--- config.mk ---
export PLATFORM = asap7
export DESIGN_NAME = traffic_generator
export DESIGN_NICKNAME = d
export VERILOG_FILES = /design/src/rtl/traffic_generator.sv
export SDC_FILE = /design/constraint.sdc
export NUM_CORES = 1
export LEC_CHECK = 0
export BUFFER_PORTS_ARGS = -buffer_cell BUFx2_ASAP7_75t_R
export CAP_MARGIN = 10
export CORE_ASPECT_RATIO = 2
export CORE_UTILIZATION = 57
export CORNER = WC
export CTS_CLUSTER_DIAMETER = 8
export CTS_CLUSTER_SIZE = 24
export DETAILED_ROUTE_END_ITERATION = 8
export PLACE_DENSITY_LB_ADDON = 0.15
export SETUP_SLACK_MARGIN = 30.0
export SLEW_MARGIN = 10
export SYNTH_ARGS = -nofsm -noshare
export SYNTH_HDL_FRONTEND = slang
export SYNTH_SLANG_ARGS = --single-unit
--- constraint.sdc ---
# times in ps, capacitances in fF
create_clock -name clk -period 1245 [get_ports clk]
set_clock_uncertainty 20 [all_clocks]
set_input_delay 186.75 -clock clk [delete_from_list [all_inputs] [get_ports clk]]
set_output_delay 186.75 -clock clk [all_outputs]
set_load 2 [all_outputs]
--- src/rtl/traffic_generator.sv ---
// traffic_generator
//   Packet source that feeds enqueues into a PIFO. Each cycle it makes a
//   pseudo-random injection decision against a programmable rate. An injected
//   packet gets a sequential pointer and a masked pseudo-random priority, and
//   it is held stable until the PIFO accepts it. An optional packet limit
//   ends the run, and o__done is raised when the limit is reached.
//
// Ports
//   clk, reset          clock and synchronous active-high reset
//   i__inj_rate         inject when the injection LFSR < rate (0 = never)
//   i__inj_seed         injection LFSR seed, loaded at reset (0 -> 1)
//   i__prio_seed        priority LFSR seed, loaded at reset (0 -> 1)
//   i__prio_mask        AND-mask applied to generated priorities
//   i__num_pkts         packet limit, 0 = unlimited
//   i__inject_phase     injection permitted this cycle
//   i__pifo_ready       PIFO can accept an enqueue this cycle
//   o__enqueue          enqueue strobe (pending && ready)
//   o__packet_pointer   pointer of the pending packet
//   o__packet_priority  priority of the pending packet
//   o__num_pkts_sent    accepted enqueues, saturating
//   o__done             packet limit reached
module traffic_generator #(
  parameter int PTR_W  = 16,
  parameter int PRIO_W = 16,
  parameter int RATE_W = 8,
  parameter int CNT_W  = 32
) (
  input  logic              clk,
  input  logic              reset,
  input  logic [RATE_W-1:0] i__inj_rate,
  input  logic [RATE_W-1:0] i__inj_seed,
  input  logic [PRIO_W-1:0] i__prio_seed,
  input  logic [PRIO_W-1:0] i__prio_mask,
  input  logic [CNT_W-1:0]  i__num_pkts,
  input  logic              i__inject_phase,
  input  logic              i__pifo_ready,
  output logic              o__enqueue,
  output logic [PTR_W-1:0]  o__packet_pointer,
  output logic [PRIO_W-1:0] o__packet_priority,
  output logic [CNT_W-1:0]  o__num_pkts_sent,
  output logic              o__done
);

  localparam logic [1:0] ST_IDLE    = 2'd0;
  localparam logic [1:0] ST_PENDING = 2'd1;
  localparam logic [1:0] ST_DONE    = 2'd2;

  // Maximal-length tap masks (bit k-1 set for tap k). The register shifts
  // towards the MSB, so the top bit is always a tap and the map stays
  // invertible; unlisted widths fall back to the top two bits.
  function automatic logic [31:0] lfsr_taps(input int w);
    case (w)
      2:       lfsr_taps = 32'h0000_0003;
      3:       lfsr_taps = 32'h0000_0006;
      4:       lfsr_taps = 32'h0000_000C;
      5:       lfsr_taps = 32'h0000_0014;
      6:       lfsr_taps = 32'h0000_0030;
      7:       lfsr_taps = 32'h0000_0060;
      8:       lfsr_taps = 32'h0000_00B8;
      9:       lfsr_taps = 32'h0000_0110;
      10:      lfsr_taps = 32'h0000_0240;
      11:      lfsr_taps = 32'h0000_0500;
      12:      lfsr_taps = 32'h0000_0829;
      13:      lfsr_taps = 32'h0000_100D;
      14:      lfsr_taps = 32'h0000_2015;
      15:      lfsr_taps = 32'h0000_6000;
      16:      lfsr_taps = 32'h0000_D008;
      32:      lfsr_taps = 32'h8020_0003;
      default: lfsr_taps = (32'h0000_0001 << (w - 1)) | (32'h0000_0001 << (w - 2));
    endcase
  endfunction

  localparam logic [RATE_W-1:0] INJ_TAPS  = RATE_W'(lfsr_taps(RATE_W));
  localparam logic [PRIO_W-1:0] PRIO_TAPS = PRIO_W'(lfsr_taps(PRIO_W));

  function automatic logic [RATE_W-1:0] inj_step(input logic [RATE_W-1:0] s);
    inj_step = {s[RATE_W-2:0], ^(s & INJ_TAPS)};
  endfunction

  function automatic logic [PRIO_W-1:0] prio_step(input logic [PRIO_W-1:0] s);
    prio_step = {s[PRIO_W-2:0], ^(s & PRIO_TAPS)};
  endfunction

  logic [1:0]        state_r;
  logic [PTR_W-1:0]  pointer_r;
  logic [PRIO_W-1:0] priority_r;
  logic [PTR_W-1:0]  next_ptr_r;
  logic [CNT_W-1:0]  sent_r;
  logic [RATE_W-1:0] inj_lfsr_r;
  logic [PRIO_W-1:0] prio_lfsr_r;

  logic              accept_s;
  logic [CNT_W-1:0]  sent_next_s;
  logic [PTR_W-1:0]  next_ptr_next_s;
  logic              limit_hit_s;
  logic              cand_s;
  logic [1:0]        state_next_s;
  logic              latch_s;
  logic              inj_adv_s;
  logic [RATE_W-1:0] inj_seed_s;
  logic [PRIO_W-1:0] prio_seed_s;

  // Seeds of zero would lock the LFSRs, so they are replaced by one.
  assign inj_seed_s  = (i__inj_seed == '0)  ? RATE_W'(1) : i__inj_seed;
  assign prio_seed_s = (i__prio_seed == '0) ? PRIO_W'(1) : i__prio_seed;

  // Accept bookkeeping: the counter and pointer values as they will be after this cycle.
  always_comb begin
    accept_s        = (state_r == ST_PENDING) && i__pifo_ready;
    sent_next_s     = sent_r;
    next_ptr_next_s = next_ptr_r;
    if (accept_s) begin
      sent_next_s     = (sent_r == {CNT_W{1'b1}}) ? sent_r : sent_r + CNT_W'(1);
      next_ptr_next_s = next_ptr_r + PTR_W'(1);
    end else begin
      sent_next_s     = sent_r;
      next_ptr_next_s = next_ptr_r;
    end
    // Once the post-accept count reaches the limit, no further packet may be generated.
    limit_hit_s = (i__num_pkts != '0) && (sent_next_s >= i__num_pkts);
    cand_s      = i__inject_phase && (inj_lfsr_r < i__inj_rate) &&
                  (state_r != ST_DONE) && !limit_hit_s;
  end

  // Next-state logic; the pending packet is only replaced on an accept cycle.
  always_comb begin
    state_next_s = state_r;
    latch_s      = 1'b0;
    inj_adv_s    = 1'b0;
    case (state_r)
      ST_IDLE: begin
        inj_adv_s = i__inject_phase;
        if (cand_s) begin
          latch_s      = 1'b1;
          state_next_s = ST_PENDING;
        end else begin
          state_next_s = ST_IDLE;
        end
      end
      ST_PENDING: begin
        inj_adv_s = accept_s && i__inject_phase;
        if (!accept_s) begin
          state_next_s = ST_PENDING;
        end else if (limit_hit_s) begin
          state_next_s = ST_DONE;
        end else if (cand_s) begin
          latch_s      = 1'b1;
          state_next_s = ST_PENDING;
        end else begin
          state_next_s = ST_IDLE;
        end
      end
      ST_DONE: begin
        state_next_s = ST_DONE;
      end
      default: begin
        state_next_s = ST_IDLE;
      end
    endcase
  end

  // State, packet, counter and LFSR registers.
  always_ff @(posedge clk) begin
    if (reset) begin
      state_r     <= ST_IDLE;
      pointer_r   <= '0;
      priority_r  <= '0;
      next_ptr_r  <= '0;
      sent_r      <= '0;
      inj_lfsr_r  <= inj_seed_s;
      prio_lfsr_r <= prio_seed_s;
    end else begin
      state_r    <= state_next_s;
      sent_r     <= sent_next_s;
      next_ptr_r <= next_ptr_next_s;
      if (latch_s) begin
        pointer_r   <= next_ptr_next_s;
        priority_r  <= prio_lfsr_r & i__prio_mask;
        prio_lfsr_r <= prio_step(prio_lfsr_r);
      end
      if (inj_adv_s) begin
        inj_lfsr_r <= inj_step(inj_lfsr_r);
      end
    end
  end

  // The strobe follows ready directly; it is masked during reset so a
  // discarded pending packet cannot leak out in the reset cycle.
  assign o__enqueue         = accept_s && !reset;
  assign o__packet_pointer  = pointer_r;
  assign o__packet_priority = priority_r;
  assign o__num_pkts_sent   = sent_r;
  assign o__done            = (state_r == ST_DONE);

endmodule
==> results of run 1 <==
-- power by group --
group	switching, W	total (W)	internal [W]
combinational	0.0000168	0.0000361	0.0000183
sequential	0.00000313	0.0000887	0.0000853
clock	0.0000273	0.0000540	0.0000267
total	0.0000472	0.000179	0.000130
-- per-stage QoR --
step                      total power (W)  instance area, um^2  std cells  setup WS, ps
after floorplan                  0.000119                 98.8        756           298
after global placement           0.000128                  111       1005           170
after detailed placement         0.000128                  111       1005           156
after CTS                        0.000179                  113       1020           145
after global routing             0.000183                  113       1020           105
final                            0.000179                  113       1020           137
-- state kept, by name (all words and copies together), names as in the netlist --
register            cells
inj_lfsr_r              8
next_ptr_r             16
o__num_pkts_sent       32
o__packet_pointer      16
o__packet_priority     16
prio_lfsr_r            16
state_r                 2
-- cell families (layout without fill, tap and decap cells) --
logic type,count (synthesis),after routing,share of synthesized area (%)
compound gates,178,178,26.2
xor+xnor,39,39,6.38
fa+ha+maj,7,7,0.930
buf+inv,151,279,8.32
flops,106,106,31.3
simple gates,275,275,26.9
-- cells in the mapped netlist, types with 2 or more instances --
library cell and count:
AND2x2 14, AND3x1 29, AND4x1 6, AND5x1 19
AO211x2 2, AO21x1 34, AO221x1 7, AO22x1 7
AO31x2 3, AOI211x1 4, AOI22x1 4, BUFx2 34
BUFx3 4, BUFx4f 2, BUFx6f 3, DFFHQNx1 106
INVx1 108, MAJx2 7, NAND2x1 43, NAND3x1 4
NOR2x1 44, NOR3x1 7, OA211x2 11, OA21x2 34
OA221x2 17, OA22x2 19, OA31x2 26, OAI21x1 5
OR2x2 15, OR3x1 34, OR4x1 46, OR5x1 14
XNOR2x1 3, XNOR2x2 28, XOR2x2 8
-- worst max-delay path by stage --
stage | start | to | cells past startpoint
final | o__num_pkts_sent[0] | o__packet_pointer[8] | 12
after global routing | o__num_pkts_sent[17] | o__packet_pointer[8] | 12
after CTS | o__num_pkts_sent[0] | o__packet_pointer[0] | 12
after detailed placement | o__num_pkts_sent[0] | o__packet_pointer[11] | 12
after global placement | o__num_pkts_sent[0] | o__packet_pointer[10] | 12
after floorplan | o__num_pkts_sent[3] | o__packet_pointer[10] | 13
-- final cells by class --
class / count / area share [%]
Inverter: 108 / 4.21
Clock buffer: 12 / 1.77
Sequential cell: 106 / 27.4
Clock inverter: 3 / 0.258
Timing Repair Buffer: 156 / 10.1
Multi-Input combinational cell: 499 / 52.8
Tap cell: 136 / 3.51
-- cells in the final DEF (no fill, tap or decap), types with 26 or more instances in the layout --
master and n:
NOR2x1 44, AND3x1 29, NAND2x1 43, XNOR2x2 28
BUFx2 155, DFFHQNx1 106, OR4x1 46, INVx1 107
OR3x1 34, AO21x1 34, OA31x2 26, OA21x2 34
-- routing by layer --
metal  wire length, um  vias to the layer above  global-route usage [%]
M1                   -                     2954                       -
M3                1300                      467                    28.2
M6                   0                        0                       0
M7                   0                        -                       0
M2                 692                     3965                    21.8
M5                 153                        0                    5.53
M4                 189                      131                    2.57
==> flow_metrics.env, run 1 <==
export IMPL_outcome="complete, no violations"
export IMPL_hold_viol_final=0
export IMPL_first_global_vias=7421
export IMPL_synthTopCellsByArea="DFFHQNx1, OA31x2, INVx1"
export IMPL_fp_row_count=68
export IMPL_arrival_ps=1185
export IMPL_rsz0062_at_grt="no"
export IMPL_fmax_ghz=0.902
export IMPL_cts_tree="done"
export IMPL_clk_latency_ps=99
export IMPL_r2r_end="o__packet_pointer[8]"
export IMPL_r2r_cells=12
export IMPL_nets=964
export IMPL_path_max_fanout=21
export IMPL_async_flop_share_pct=0
export IMPL_syn_inst=756
export IMPL_num_vias=7517
export IMPL_cp_end_kind="flop"
export IMPL_path_class="reg2reg"
export IMPL_dieArea_um2=233
export IMPL_yosys_register_bits=106
export IMPL_synth_ff_type="DFFHQNx1"
export IMPL_io_pins=150
export IMPL_avgSynthCellArea_um2=0.131
export IMPL_post_synth_top_area_cell="DFFHQNx1"
export IMPL_cp_num_buf_inv=1
export IMPL_wl_per_cell_um=2.29
export IMPL_hold_path_end="o__packet_pointer[14]"
export IMPL_reg2reg_from="o__num_pkts_sent[0]"
export IMPL_grt_start_max_net_pins=51
export IMPL_setup_viol=0
export IMPL_clockBufferDepth=2
export IMPL_synth_top_cell_area_share_pct=31.3
export IMPL_cellPowerDensity_nw_per_um2=1580
export IMPL_crit_family="simple AND/OR/NAND/NOR gates"
export IMPL_post_route_drc_count=0
export IMPL_die_w_um=11.3
export IMPL_rrSetupSlack_ps=137
export IMPL_core_um2=170
export IMPL_postCtsHoldBufs=0
export IMPL_post_cts_setup_buffer_count=0
export IMPL_postRouteAntennaNets=0
export IMPL_hold_slack_ps=70.8
export IMPL_critPathLaunchType="flop"
export IMPL_cts_root_buffer="BUFx4"
export IMPL_drt_iter0_markers=148
export IMPL_regArea_um2=30.9
export IMPL_syn_num_nets=840
export IMPL_area_delta_synth_final_pct=14.3
export IMPL_grt_pass1_wl_um=3580
export IMPL_cts_sinks=106
export IMPL_tns_ps=0
export IMPL_io_buffer_count=149
export IMPL_htreeDepth=3
export IMPL_numCtsBuffers=9
export IMPL_slew_viol_final=0
export IMPL_path_cells="OR5x1 > OR4x1 > NOR2x1 > AND3x1 > XNOR2x1 > XNOR2x2 > OR5x1 > OR4x1 > AO211x2 > AND3x1 > BUFx2 > OA22x2"
export IMPL_critPathMaxStageDelay_ps=125
export IMPL_hpwl_um=1890
export IMPL_fin_util_pct=66.6
export IMPL_min_path_type="reg2reg"
export IMPL_ys_seq_area_share_pct=31.3
export IMPL_clkTransAtPathRegs_ps=49
export IMPL_required_ps=1322
export IMPL_cts_resized=0
export IMPL_antenna_cells=0
export IMPL_ys_warn_count=1
export IMPL_routed_wl_um=2340
export IMPL_vdd_drop_max_mv=0.651
export IMPL_finalWeightedCongestion=0.606
export IMPL_leakage_nw=1330
export IMPL_max_cap_viol_count=0
export IMPL_dieHeight_um=20.6
export IMPL_period_needed_ps=1108
export IMPL_slowest_stage="DFFHQNx1"
export IMPL_fillCellCount=999
export IMPL_first_pass_iters=4
export IMPL_maxSlewHeadroom_pct=21.6
export IMPL_grt_overflow_total=0
export IMPL_holdCritStartpoint="o__packet_pointer[14]"
export IMPL_syn_cell_area_um2=98.8
export IMPL_hold_depth=1
export IMPL_track_usage_pct=12.1
export IMPL_min_period_over_period_pct=89.0
export IMPL_layout_drive_gt1_share_pct=40.5
export IMPL_multi_input_area_um2=59.7
export IMPL_initial_core_util_pct=58.3
export IMPL_worst_slew_pin_slew_ps=251
export IMPL_vias_per_cell=7.37
export IMPL_synth_cell_type_count=40
Power figures use the tool's default switching activity.
==> run 2, diff against run 1 <==
--- a/config.mk
+++ b/config.mk
@@ -5,17 +5,19 @@
 export SDC_FILE = /design/constraint.sdc
 export NUM_CORES = 1
 export LEC_CHECK = 0
+export ABC_AREA = 1
 export BUFFER_PORTS_ARGS = -buffer_cell BUFx2_ASAP7_75t_R
 export CAP_MARGIN = 10
+export CELL_PAD_IN_SITES_DETAIL_PLACEMENT = 0
+export CELL_PAD_IN_SITES_GLOBAL_PLACEMENT = 1
 export CORE_ASPECT_RATIO = 2
-export CORE_UTILIZATION = 57
+export CORE_UTILIZATION = 45
 export CORNER = WC
 export CTS_CLUSTER_DIAMETER = 8
 export CTS_CLUSTER_SIZE = 24
 export DETAILED_ROUTE_END_ITERATION = 8
 export PLACE_DENSITY_LB_ADDON = 0.15
 export SETUP_SLACK_MARGIN = 30.0
-export SLEW_MARGIN = 10
 export SYNTH_ARGS = -nofsm -noshare
 export SYNTH_HDL_FRONTEND = slang
 export SYNTH_SLANG_ARGS = --single-unit
==> run 2 against run 1 <==
Compared with the run above: cell count up 32%; setup slack better by 43 ps; via count up 11%; global-route usage down 2.1 points; sequential share of layout area down 4.8 points; total power up 14%; design area up 21%; non-clock buffer count down 2; critical path type unchanged; wire length up 15%.
==> flow_metrics.env, run 2 <==
export IMPL_max_cap_viol_count=0
export IMPL_final_cell_mix="INVx1, BUFx2, NOR2x1"
export IMPL_nets=1260
export IMPL_crit_family="simple AND/OR/NAND/NOR gates"
export IMPL_sequentialPowerShare_pct=45.6
export IMPL_fmax_ghz=0.939
export IMPL_routed_wl_um=2680
export IMPL_cellPowerDensity_nw_per_um2=1490
export IMPL_cts_root_buffer="BUFx8"
export IMPL_post_synth_top_area_cell="DFFHQNx1"
export IMPL_post_cts_setup_buffer_count=0
export IMPL_grt_start_max_net_pins=39
export IMPL_switching_share_pct=33.6
export IMPL_dieArea_um2=341
export IMPL_ys_warn_count=1
export IMPL_postRouteAntennaNets=0
export IMPL_synth_commonest_cells="INVx1, NOR2x1, AOI21x1"
export IMPL_cts_resized=0
export IMPL_maxSlewHeadroom_pct=15.0
export IMPL_dieHeight_um=25.1
export IMPL_synth_cell_type_count=35
export IMPL_drt_iter0_markers=89
export IMPL_ys_seq_area_share_pct=25.7
export IMPL_hpwl_um=2260
export IMPL_clockBufferDepth=2
export IMPL_min_period_over_period_pct=85.6
export IMPL_syn_inst=1046
export IMPL_io_pins=150
export IMPL_synth_top_cell_area_share_pct=25.7
export IMPL_core_um2=264
export IMPL_critPathMaxStageDelay_ps=131
export IMPL_cts_tree="done"
export IMPL_fin_ws_ps=180
export IMPL_dp_slack_ps=134
export IMPL_internal_power_w=0.000134
export IMPL_wl_per_cell_um=1.99
export IMPL_required_ps=1285
export IMPL_fillCellCount=1613
export IMPL_tns_ps=0
export IMPL_synth_fa_ha_area_share_pct=0.654
export IMPL_synthTopCellsByArea="DFFHQNx1, AOI21x1, NOR2x1"
export IMPL_net_switching_power_w=0.0000685
export IMPL_synth_ff_type="DFFHQNx1"
export IMPL_synth_compound_area_share_pct=21.8
export IMPL_grt_pass1_wl_um=4240
export IMPL_clk_latency_ps=85
export IMPL_slowest_stage="NOR2x2"
export IMPL_post_route_drc_count=0
export IMPL_avgSynthCellArea_um2=0.115
export IMPL_die_w_um=13.6
export IMPL_yosys_area_share_simple_pct=36.5
export IMPL_period_needed_ps=1065
export IMPL_path_max_fanout=31
export IMPL_cts_sinks=106
export IMPL_io_buffer_count=149
export IMPL_synth_xor_area_share_pct=5.19
export IMPL_critPathLaunchType="flop"
export IMPL_synth_comb_area_leader="simple AND/OR/NAND/NOR gates"
export IMPL_grt_overflow_total=0
export IMPL_routed_wl_m3_um=1520
export IMPL_first_global_vias=8373
export IMPL_rsz0062_at_grt="no"
export IMPL_postCtsHoldBufs=0
export IMPL_antenna_cells=0
export IMPL_path_cells="NOR2x1 > NAND2x1 > NOR2x2 > NAND2x1 > OAI21x1 > NOR2x1 > NAND3x1 > AOI21x1 > NOR2x1 > NOR2x1 > NAND2x1 > NOR2x1 > INVx1 > NOR2x1 > NAND2x1 > AOI21x1 > NOR2x2 > AOI21x1 > AOI21x1"
export IMPL_min_path_type="reg2reg"
export IMPL_num_vias=8326
export IMPL_layout_commonest_cell="INVx1"
export IMPL_largest_register_ff_count=32
export IMPL_wl_m4_um=222
export IMPL_rrSetupSlack_ps=180
export IMPL_syn_num_nets=1130
export IMPL_first_pass_iters=4
export IMPL_vias_per_cell=6.16
export IMPL_async_flop_share_pct=0
export IMPL_syn_cell_area_um2=120
export IMPL_path_class="reg2reg"
export IMPL_hold_viol_final=0
export IMPL_area_delta_synth_final_pct=13.5
export IMPL_htreeDepth=3
export IMPL_fin_util_pct=51.8
export IMPL_fp_row_count=85
export IMPL_track_usage_pct=9.98
export IMPL_setup_viol=0
export IMPL_numCtsBuffers=9
export IMPL_outcome="complete, no violations"
export IMPL_crit_top_cell="NOR2x1"
export IMPL_hold_slack_ps=73.9
export IMPL_cp_end_kind="flop"
export IMPL_finalWeightedCongestion=0.554
export IMPL_pwr_share_comb_pct=26.4
export IMPL_worst_slew_pin_slew_ps=272
export IMPL_yosys_register_bits=106
export IMPL_synth_most_common_cell="INVx1"
export IMPL_arrival_ps=1106
export IMPL_clkTransAtPathRegs_ps=35
export IMPL_vdd_drop_max_mv=0.624
export IMPL_layout_drive_gt1_share_pct=25.6
export IMPL_wl_m2_um=874
export IMPL_leakage_nw=1550
export IMPL_clock_power_share_pct=28.0
export IMPL_cp_num_buf_inv=1
export IMPL_initial_core_util_pct=45.6
export IMPL_slew_viol_final=0
## run 2: power by group through the flow
| stage | clock (W) | sequential [W] | combinational, W |
|---|---|---|---|
| after floorplan | 0 | 0.0000956 | 0.0000425 |
| final | 0.0000572 | 0.0000930 | 0.0000538 |
| after CTS | 0.0000584 | 0.0000931 | 0.0000544 |
| after detailed placement | 0 | 0.0000961 | 0.0000542 |
| after global routing | 0.0000609 | 0.0000934 | 0.0000568 |
| after global placement | 0 | 0.0000961 | 0.0000538 |
## run 2: logic make-up after synthesis
| group | count (synthesis) |
|---|---|
| simple gates | 421 |
| buf+inv | 241 |
| compound gates | 233 |
| flops | 106 |
| xor+xnor | 39 |
| fa+ha+maj | 6 |
## run 2: layout make-up
cell class	count	area (um^2)	share of cell area, %
clock buffer	9	1.57	1.15
clock inverter	7	1.65	1.21
inverter	206	9.07	6.63
multi-input combinational	699	77.3	56.5
sequential	106	30.9	22.6
tap	170	4.96	3.63
timing repair buffer	154	11.3	8.24
## run 2: metrics by stage
step,area (um^2),total power [W],std cells
final,137,0.000204,1351
after global routing,137,0.000211,1351
after CTS,137,0.000206,1351
after detailed placement,133,0.000150,1335
after global placement,133,0.000150,1335
after floorplan,120,0.000138,1046
## run 2: worst reg2reg max path, stage delays in order, from the launching register on
cell and delay, ps:
DFFHQNx1 100, NOR2x1 50, NAND2x1 50, NOR2x2 48, NAND2x1 33, OAI21x1 117, NOR2x1 93, NAND3x1 61
AOI21x1 25, NOR2x1 23, NOR2x1 26, NAND2x1 38, NOR2x1 34, INVx1 21, NOR2x1 21, NAND2x1 25
AOI21x1 40, NOR2x2 132, AOI21x1 60, AOI21x1 26
## run 2: worst paths after layout
check,startpoint,end,depth (start not counted)
max reg2reg,o__num_pkts_sent[10],o__packet_pointer[4],19
min,o__packet_pointer[10],o__packet_pointer[10],3
max,o__num_pkts_sent[10],o__packet_pointer[4],19
min reg2reg,o__packet_pointer[10],o__packet_pointer[10],3
## run 2: routing by layer
metal / part of all wire [%] / track usage, %
M2: 33 / 18.2
M3: 56 / 23.0
M4: 8.3 / 4.20
M5: 2.7 / 2.58
M6: 0 / 0
M7: 0 / 0
==> run 3, diff against run 2 <==
--- a/config.mk
+++ b/config.mk
@@ -5,13 +5,12 @@
 export SDC_FILE = /design/constraint.sdc
 export NUM_CORES = 1
 export LEC_CHECK = 0
-export ABC_AREA = 1
 export BUFFER_PORTS_ARGS = -buffer_cell BUFx2_ASAP7_75t_R
 export CAP_MARGIN = 10
 export CELL_PAD_IN_SITES_DETAIL_PLACEMENT = 0
 export CELL_PAD_IN_SITES_GLOBAL_PLACEMENT = 1
 export CORE_ASPECT_RATIO = 2
-export CORE_UTILIZATION = 45
+export CORE_UTILIZATION = 44
 export CORNER = WC
 export CTS_CLUSTER_DIAMETER = 8
 export CTS_CLUSTER_SIZE = 24
==> run 3 against run 2 <==
Compared with the run above: largest cell class unchanged; design area down 17%; die area down 14%; first-iteration DRC count grew 53%.
==> flow_metrics.env, run 3 (synthesis results as in run 1) <==
export IMPL_dieArea_um2=292
export IMPL_cp_end_kind="flop"
export IMPL_vias_per_cell=7.07
export IMPL_nets=963
export IMPL_startpoint="o__num_pkts_sent[0]"
export IMPL_r2r_end="o__packet_pointer[6]"
export IMPL_cts_root_buffer="BUFx4"
export IMPL_maxSlewHeadroom_pct=21.6
export IMPL_rrSetupSlack_ps=164
export IMPL_min_period_over_period_pct=86.8
export IMPL_worst_slew_pin_slew_ps=251
export IMPL_crit_family="simple AND/OR/NAND/NOR gates"
export IMPL_vdd_drop_max_mv=0.977
export IMPL_arrival_ps=1142
export IMPL_numCtsBuffers=9
export IMPL_routed_wl_um=2270
export IMPL_layout_commonest_cell="BUFx2"
export IMPL_cts_resized=0
export IMPL_tns_ps=0
export IMPL_final_cell_mix="BUFx2, INVx1, DFFHQNx1"
export IMPL_fp_row_count=78
export IMPL_cellPowerDensity_nw_per_um2=1520
export IMPL_htreeDepth=3
export IMPL_cp_num_buf_inv=1
export IMPL_postPlaceCellArea_um2=111
export IMPL_track_usage_pct=9.27
export IMPL_num_vias=7342
export IMPL_grt_pass1_wl_um=3490
export IMPL_path_max_fanout=35
export IMPL_clk_latency_ps=103
export IMPL_first_pass_iters=3
export IMPL_layout_drive_gt1_share_pct=40.4
export IMPL_outcome="complete, no violations"
export IMPL_setup_viol=0
export IMPL_initial_core_util_pct=44.5
export IMPL_critPathLaunchType="flop"
export IMPL_postRouteAntennaNets=0
export IMPL_grt_overflow_total=0
export IMPL_finalWeightedCongestion=0.536
export IMPL_critical_path_depth=12
export IMPL_slew_viol_final=0
export IMPL_core_um2=222
export IMPL_min_path_type="reg2reg"
export IMPL_reg2reg_from="o__num_pkts_sent[0]"
export IMPL_clkTransAtPathRegs_ps=49
export IMPL_postCtsHoldBufs=0
export IMPL_r2r_cells=12
export IMPL_first_global_vias=6882
export IMPL_fmax_ghz=0.925
export IMPL_drt_iter0_markers=136
export IMPL_hold_viol_final=0
export IMPL_dieHeight_um=23.2
export IMPL_wl_per_cell_um=2.18
export IMPL_path_class="reg2reg"
export IMPL_area_delta_synth_final_pct=14.9
export IMPL_period_needed_ps=1081
export IMPL_die_w_um=12.6
export IMPL_clockBufferDepth=2
export IMPL_antenna_cells=0
export IMPL_rsz0062_at_grt="no"
export IMPL_largest_register_ff_count=32
export IMPL_critPathMaxStageDelay_ps=128
export IMPL_io_pins=150
export IMPL_post_route_drc_count=0
export IMPL_crit_end="o__packet_pointer[6]"
export IMPL_cts_sinks=106
export IMPL_grt_start_max_net_pins=45
export IMPL_max_cap_viol_count=0
export IMPL_leakage_nw=1320
export IMPL_io_buffer_count=149
export IMPL_cts_tree="done"
export IMPL_required_ps=1306
export IMPL_final_area_um2=113
export IMPL_slowest_stage="DFFHQNx1"
export IMPL_path_cells="OR5x1 > OR4x1 > NOR2x1 > AND3x1 > XNOR2x1 > XNOR2x2 > OR5x1 > OR4x1 > AOI211x1 > BUFx3 > OA31x2 > OA22x2"
export IMPL_hpwl_um=1780
export IMPL_post_cts_setup_buffer_count=0
## run 3: worst min path at each step
stage	start	slack [ps]	end	cells after the start
floorplan	o__packet_pointer[14]	63	o__packet_pointer[14]	1
global placement	o__packet_pointer[15]	67	o__packet_pointer[15]	1
detailed placement	o__packet_pointer[15]	67	o__packet_pointer[15]	1
CTS	o__packet_pointer[15]	68	o__packet_pointer[15]	1
global route	o__packet_pointer[15]	72	o__packet_pointer[15]	1
finish	o__packet_pointer[14]	68	o__packet_pointer[14]	1
## run 3: worst register-to-register path: cells and delay by family (launching register included)
family / cells / stage delay [ps]
simple gates: 6 / 510
compound gates: 3 / 197
flops: 1 / 128
xor+xnor: 2 / 115
buf+inv: 1 / 91
## run 3: cell type report
cell class | count | area [um^2]
clock buffer | 10 | 1.36
clock inverter | 5 | 0.904
fill | 1213 | 108
inverter | 108 | 4.77
multi-input combinational | 499 | 59.7
sequential | 106 | 30.9
tap | 156 | 4.55
timing repair buffer | 155 | 11.3
## run 3: through the flow
stage	util (%)	power, W	worst slack, ps	hold slack [ps]	instances
after floorplan	-	0.000119	298	62.8	756
after global placement	50.2	0.000128	186	66.8	1024
after detailed placement	50.2	0.000128	178	66.9	1024
after CTS	51.2	0.000173	172	67.7	1039
after global routing	51.2	0.000178	133	72.3	1039
final	51.2	0.000172	164	68.4	1039
## run 3: metal layers
metal | wire, um | vias up | track usage [%]
M2 | 918 | 3943 | 21.2
M7 | 0 | - | 0
M3 | 1060 | 374 | 18.1
M1 | - | 2951 | -
M5 | 81 | 0 | 3.07
M4 | 203 | 74 | 3.03
M6 | 0 | 0 | 0
## run 3: report_power, final
group	internal [W]	leakage, nW	switching [W]	total [W]
registers	0.0000853	287	0.00000313	0.0000887
clock network	0.0000188	33.7	0.0000287	0.0000476
logic	0.0000184	997	0.0000165	0.0000359
total	0.000122	1320	0.0000484	0.000172
